**src/rtl/serial_feeder_pkg.sv**
```systemverilog
// Shared types and default parameters for the serial word feeder.
package serial_feeder_pkg;

   localparam int unsigned DEFAULT_WIDTH = 5;
   localparam int unsigned DEFAULT_GAP   = 0;

   typedef enum logic [1:0] {
      ST_IDLE  = 2'd0,
      ST_SHIFT = 2'd1,
      ST_GAP   = 2'd2
   } feeder_state_t;

endpackage : serial_feeder_pkg

```
**src/rtl/bit_counter.sv**
```systemverilog
// Mod-N up-counter with synchronous clear and a terminal-count flag.
module bit_counter #(
   parameter int unsigned N = 5,
   localparam int unsigned CW = (N > 1) ? $clog2(N) : 1
) (
   input  logic          clk,
   input  logic          reset_n,
   input  logic          clear,
   input  logic          en,
   output logic [CW-1:0] count,
   output logic          tc_c
);

   // Terminal count: the counter sits on its last value.
   assign tc_c = (count == CW'(N - 1));

   // Count register: clear wins over enable; wraps to zero after N-1.
   always_ff @(posedge clk or negedge reset_n) begin
      if (!reset_n) begin
         count <= '0;
      end else if (clear) begin
         count <= '0;
      end else if (en) begin
         count <= tc_c ? '0 : count + CW'(1);
      end
   end

endmodule : bit_counter

```
**src/rtl/serial_word_feeder.sv**
```systemverilog
// Parallel-to-serial word feeder: MSB first, one holding buffer, optional idle gap between words.
module serial_word_feeder
   import serial_feeder_pkg::*;
#(
   parameter int unsigned WIDTH = DEFAULT_WIDTH,
   parameter int unsigned GAP   = DEFAULT_GAP
) (
   input  logic             clk,
   input  logic             reset_n,
   input  logic [WIDTH-1:0] data_in,
   input  logic             data_valid,
   output logic             data_ready,
   output logic             serial_out,
   output logic             serial_valid,
   output logic             word_done,
   output logic             busy
);

   localparam int unsigned BIT_CW = $clog2(WIDTH);
   localparam int unsigned GAP_N  = (GAP > 0) ? GAP : 1;
   localparam int unsigned GAP_CW = (GAP_N > 1) ? $clog2(GAP_N) : 1;

   feeder_state_t state, state_next;
   logic [WIDTH-1:0] shreg, shreg_next;
   logic [WIDTH-1:0] hold_buf, hold_buf_next;
   logic             buf_full, buf_full_next;

   logic              bit_clr, bit_en, bit_tc;
   logic              gap_clr, gap_en, gap_tc;
   logic [BIT_CW-1:0] bit_cnt;
   logic [GAP_CW-1:0] gap_cnt_unused;
   logic              transfer;

   // A word is taken only on a valid/ready handshake.
   assign transfer = data_valid && data_ready;

   bit_counter #(.N(WIDTH)) u_bit_cnt (
      .clk     (clk),
      .reset_n (reset_n),
      .clear   (bit_clr),
      .en      (bit_en),
      .count   (bit_cnt),
      .tc_c    (bit_tc)
   );

   // Only the terminal count of the gap timer matters; its value is unused.
   bit_counter #(.N(GAP_N)) u_gap_cnt (
      .clk     (clk),
      .reset_n (reset_n),
      .clear   (gap_clr),
      .en      (gap_en),
      .count   (gap_cnt_unused),
      .tc_c    (gap_tc)
   );

   // Next-state, shift-register and holding-buffer control.
   always_comb begin
      state_next    = state;
      shreg_next    = shreg;
      hold_buf_next = hold_buf;
      buf_full_next = buf_full;
      bit_clr       = 1'b0;
      bit_en        = 1'b0;
      gap_clr       = 1'b0;
      gap_en        = 1'b0;

      unique case (state)
         ST_IDLE: begin
            if (transfer) begin
               shreg_next = data_in;
               bit_clr    = 1'b1;
               state_next = ST_SHIFT;
            end
         end

         ST_SHIFT: begin
            bit_en     = 1'b1;
            shreg_next = shreg << 1;
            if (!bit_tc) begin
               if (transfer) begin
                  hold_buf_next = data_in;
                  buf_full_next = 1'b1;
               end
            end else if (GAP > 0) begin
               state_next = ST_GAP;
               gap_clr    = 1'b1;
               if (transfer) begin
                  hold_buf_next = data_in;
                  buf_full_next = 1'b1;
               end
            end else if (buf_full) begin
               // data_ready was low, so no transfer can collide with the drain
               shreg_next    = hold_buf;
               buf_full_next = 1'b0;
               bit_clr       = 1'b1;
            end else if (transfer) begin
               // same-edge handoff straight into the shifter, no bubble
               shreg_next = data_in;
               bit_clr    = 1'b1;
            end else begin
               state_next = ST_IDLE;
            end
         end

         ST_GAP: begin
            gap_en = 1'b1;
            if (!gap_tc) begin
               if (transfer) begin
                  hold_buf_next = data_in;
                  buf_full_next = 1'b1;
               end
            end else if (buf_full) begin
               shreg_next    = hold_buf;
               buf_full_next = 1'b0;
               bit_clr       = 1'b1;
               state_next    = ST_SHIFT;
            end else if (transfer) begin
               shreg_next = data_in;
               bit_clr    = 1'b1;
               state_next = ST_SHIFT;
            end else begin
               state_next = ST_IDLE;
            end
         end

         default: begin
            state_next = ST_IDLE;
         end
      endcase
   end

   // State, active word and holding buffer.
   always_ff @(posedge clk or negedge reset_n) begin
      if (!reset_n) begin
         state    <= ST_IDLE;
         shreg    <= '0;
         hold_buf <= '0;
         buf_full <= 1'b0;
      end else begin
         state    <= state_next;
         shreg    <= shreg_next;
         hold_buf <= hold_buf_next;
         buf_full <= buf_full_next;
      end
   end

   // Registered outputs, computed from next-state values so they align with the state.
   always_ff @(posedge clk or negedge reset_n) begin
      if (!reset_n) begin
         data_ready   <= 1'b0;
         serial_out   <= 1'b0;
         serial_valid <= 1'b0;
         word_done    <= 1'b0;
         busy         <= 1'b0;
      end else begin
         data_ready   <= !buf_full_next;
         serial_valid <= (state_next == ST_SHIFT);
         serial_out   <= (state_next == ST_SHIFT) && shreg_next[WIDTH-1];
         word_done    <= (state == ST_SHIFT) && (bit_cnt == BIT_CW'(WIDTH - 2));
         busy         <= (state_next != ST_IDLE) || buf_full_next;
      end
   end

endmodule : serial_word_feeder

```
**config.mk**
```make
export PLATFORM = asap7
export DESIGN_NAME = serial_word_feeder
export DESIGN_NICKNAME = d
export VERILOG_FILES = /design/src/rtl/serial_feeder_pkg.sv /design/src/rtl/bit_counter.sv /design/src/rtl/serial_word_feeder.sv
export SDC_FILE = /design/constraint.sdc
export NUM_CORES = 1
export LEC_CHECK = 0
export BUFFER_PORTS_ARGS = -buffer_cell BUFx2_ASAP7_75t_R
export CORE_ASPECT_RATIO = 0.6
export CORE_UTILIZATION = 25
export CORNER = WC
export CTS_BUF_LIST = BUFx16f_ASAP7_75t_R
export CTS_CLUSTER_DIAMETER = 8
export DETAILED_ROUTE_END_ITERATION = 12
export PLACE_DENSITY = 0.4
export SLEW_MARGIN = 20
export SYNTH_ARGS = -nofsm -noshare
export SYNTH_HDL_FRONTEND = slang
export SYNTH_SLANG_ARGS = --single-unit
```
**constraint.sdc**
```tcl
# times in ps, capacitances in fF
create_clock -name clk -period 580 [get_ports clk]
set_input_delay 58 -clock clk [delete_from_list [all_inputs] [get_ports clk]]
set_output_delay 58 -clock clk [all_outputs]
set_load 2 [all_outputs]
```
==> PnR_summary.wiki <==
{| class="wikitable"
! Metric !! Value
|-
| Area share of xor/xnor cells in the synthesized design || around 1.0%
|-
| Final period util || between 60% and 70%
|-
| Shortest period the worst path allows || 373 ps
|-
| DRT iter0 DRCs || 20
|-
| Diodes inserted || 0
|-
| Transition time at the pin with the least slew margin || about 140 ps
|-
| Number of hold-slack violations in the final timing report || 0
|-
| Avg Synthesized Cell Area || about 0.14 sq um
|-
| Buffer count from post-CTS setup fixing || 0
|-
| Level count of the clock H-tree || 1
|-
| Number of top-level pins || 13
|-
| Later-pin clock latency in the skew report || between 50 and 60 ps
|-
| RePlAce Congestion || ~0.55
|-
| Maximum achievable frequency || 2680 MHz
|-
| Run status || finished, final reports clean
|-
| Combinational power share || between 5 and 6%
|-
| Inserted Clock Buffers || 3
|-
| Starting density of the core || approximately a quarter
|-
| Post-detailed-route via-to-cell ratio || slightly below 6
|-
| Number of port buffers || 12
|-
| Filler-free cell count of the finished design || approximately 180
|-
| Largest fanout on the critical path || 12
|-
| Crit end category || register
|-
| Slew headroom || a little under three fifths
|-
| Number of flip-flops and latches in the synthesized netlist || 18
|-
| Worst slack after detailed placement || about 210 ps
|-
| Internal power || about 49 uW
|-
| Clock input transition at the sequential cells of the worst setup and hold paths || 15 ps
|-
| Drt drc || 0
|-
| Residual overflow from global routing || 0
|-
| Type of the setup path with the least slack || register to register
|-
| Wire length of the first global-routing pass || approximately 460 microns
|-
| Count of yosys warnings during synthesis || 1
|-
| Estimated wirelength of the detail-placed design || 220 microns
|-
| Layout overhead on the synthesized area || 20.1%
|-
| Maximum number of pins on one net before global-route repair || 19
|-
| Area of the core || a little under 60 sq um
|-
| Total M4 wirelength after detailed routing || 29 microns
|-
| Register share of total power || 31.6%
|-
| Post-CTS Hold Buffers || 0
|-
| Setup repair after global routing missed its margin || no
|-
| Path category of the worst min-delay check || input pin to asynchronous set/reset pin
|-
| Compound-Gate Fraction of Synth Area || between 20% and 30%
|-
| Footprint of the multi-input gates || 6.65 sq um
|-
| Power per cell area || between 3000 and 4000 nW/um^2
|-
| Sinks on Clock Net || 18
|-
| Number of routed nets with antenna violations || 0
|-
| Count of filler cells inserted in the layout || a little under 300
|-
| CTS root buf || BUFx16f
|-
| Count of vias placed by the detailed router || roughly 1100
|-
| Number of library cell types mapped by synthesis || 29
|-
| Number of global-route vias before repair || 929
|-
| M3 wire len || roughly 110 microns
|-
| Fin Hold WS || between 20 and 30 ps
|-
| Num rows || 22
|-
| Peak VDD IR || 1.53 mV
|-
| Depth of the worst register-to-register path || 4
|-
| Dominant combinational cell family by area after synthesis || compound AO/OA/AOI/OAI gates
|-
| Simple-gate share of the synthesized area || about 16%
|-
| Global routing usage summed across all routing layers || 3.76%
|-
| Clock tree skew after final layout || about 2.3 ps
|-
| Arithmetic-cell share of the synthesized area counting full adders, half adders and majority gates || 0%
|-
| Synth Cell Area || between 15 and 20 sq um
|-
| Post-synthesis cell count || 108
|-
| Sequential cell area || roughly 6.8 sq um
|-
| Leakage power figure || about 200 nW
|-
| Die width || about 12 microns
|-
| Data arrival at the endpoint of the critical path || ~400 ps
|-
| Layout cell share with drive strength beyond 1 || about a third
|-
| Height of the die || around 8 microns
|-
| Number of pins exceeding their max-slew limit in the final report || 0
|-
| Clock tree from TritonCTS || done
|-
| Fraction of power consumed by the clock network || around 63%
|-
| Final wirelength || between 200 and 300 microns
|-
| Switch share || 22.2%
|-
| Resized cells post-CTS || 0
|-
| Register-to-Register Setup Slack || 207 ps
|-
| Sequential element share of the synthesized area || 44.6%
|-
| Max cap viols || 0
|-
| Dpl cells || around 180
|-
| Wire length on M2 || around 130 microns
|-
| Full die area || ~100 sq um
|-
| Final setup violation count || 0
|-
| Net switching power || between 10 and 15 uW
|-
| Layout net count || around 140
|-
| Deepest clock path buffer count || 2
|-
| Data required time at the worst endpoint || roughly 600 ps
|-
| TNS Setup || 0 ps
|-
| Average routed wire per standard cell || about 1.6 microns
|-
| Category of the worst setup path launch point || register
|-
| Number of search-and-repair iterations in the first detailed-routing pass || 3
|-
| Slack of the critical path || just over 200 ps
|}
## power groups by stage
stage	Sequential (mW)	Clock, mW	Combinational, mW
6_report	0.0200	0.0398	0.00363
5_1_grt	0.0201	0.0415	0.00394
4_1_cts	0.0201	0.0407	0.00365
3_5_place_dp	0.0204	0	0.00364
2_1_floorplan	0.0203	0	0.00250
3_3_place_gp	0.0204	0	0.00370
## critical path, stage by stage, from the launching register on
cell and delay, ps:
DFFASRHQNx1 141, INVx2 43, AND4x2 74, AND4x1 50, AO21x2 32
## final timing paths
kind,from,end
worst min register to register,hold_buf[1],hold_buf[1]
worst max register to register,serial_valid,serial_out
max in group asynchronous,reset_n,hold_buf[4]
worst min-delay path,reset_n,u_bit_cnt.count[1]
min in group clk,data_in[0],hold_buf[0]
worst max-delay path,serial_valid,serial_out
## layout make-up
class | instances | area share (%)
clock inverter | 1 | 0.317
tie | 18 | 4.28
timing repair buffer | 12 | 4.76
sequential | 18 | 37.1
clock buffer | 3 | 5.23
multi-input combinational | 64 | 36.2
tap | 44 | 6.98
inverter | 19 | 5.15
## Yosys cell counts (all sizes together)
library cell  instances  area, sq um
OA31                  1        0.219
OR2                   2        0.262
NOR2                  2        0.175
NAND2                 4        0.350
AND3                  7        0.612
OA21                 15         1.53
AO32                  2        0.233
INV                  19        0.948
TIEHI                 1       0.0437
AND4                  2        0.219
BUF                   6        0.846
OA211                 1        0.117
AO21                  9        0.802
AND2                  2        0.175
XNOR2                 1        0.160
OR4                   2        0.219
OR3                   5        0.437
DFFASRHQN            18         6.82
AO221                 3        0.437
AOI21                 1        0.117
OAI21                 5        0.583
## sequential cells by signal, indices dropped and copies added, names as in the netlist
signal           cells
buf_full             1
busy                 1
data_ready           1
hold_buf             5
serial_out           1
serial_valid         1
shreg                4
u_bit_cnt.count      3
word_done            1
## stage by stage
step | util (%) | cell area, sq um | total power, mW
floorplan | - | 16.1 | 0.0228
global placement | 29.1 | 17.4 | 0.0241
detailed placement | 29.1 | 17.4 | 0.0240
CTS | 30.8 | 18.4 | 0.0644
global route | 30.8 | 18.4 | 0.0655
finish | 30.8 | 18.4 | 0.0635
## routing by layer
metal,vias up,GRT usage [%],part of all wire (%)
M1,402,-,-
M2,582,9.54,47
M5,0,1.37,3.2
M6,0,0,0
M4,10,2.11,10
M7,-,0,0
M3,57,5.68,39
## placed cells by master (no fill, tap or decap), types with 2 or more instances in the layout
cell / synthesis / routed
DFFASRHQNx1: 18 / 18
TIEHIx1: 1 / 18
OA21x2: 15 / 15
INVx1: 14 / 14
BUFx2: 2 / 12
AO21x1: 8 / 8
AND3x1: 7 / 7
INVx2: 4 / 5
OR3x1: 5 / 5
OAI21x1: 5 / 5
NAND2x1: 4 / 4
AO221x1: 3 / 3
BUFx16f: 0 / 3
AND2x2: 2 / 2
AO32x1: 2 / 2
NOR2x1: 2 / 2
## kinds of logic after synthesis
| group | Yosys count |
|---|---|
| xor+xnor | 1 |
| other cells | 1 |
| flops | 18 |
| compound gates | 37 |
| simple gates | 26 |
| buf+inv | 25 |
Power figures use the tool's default switching activity.
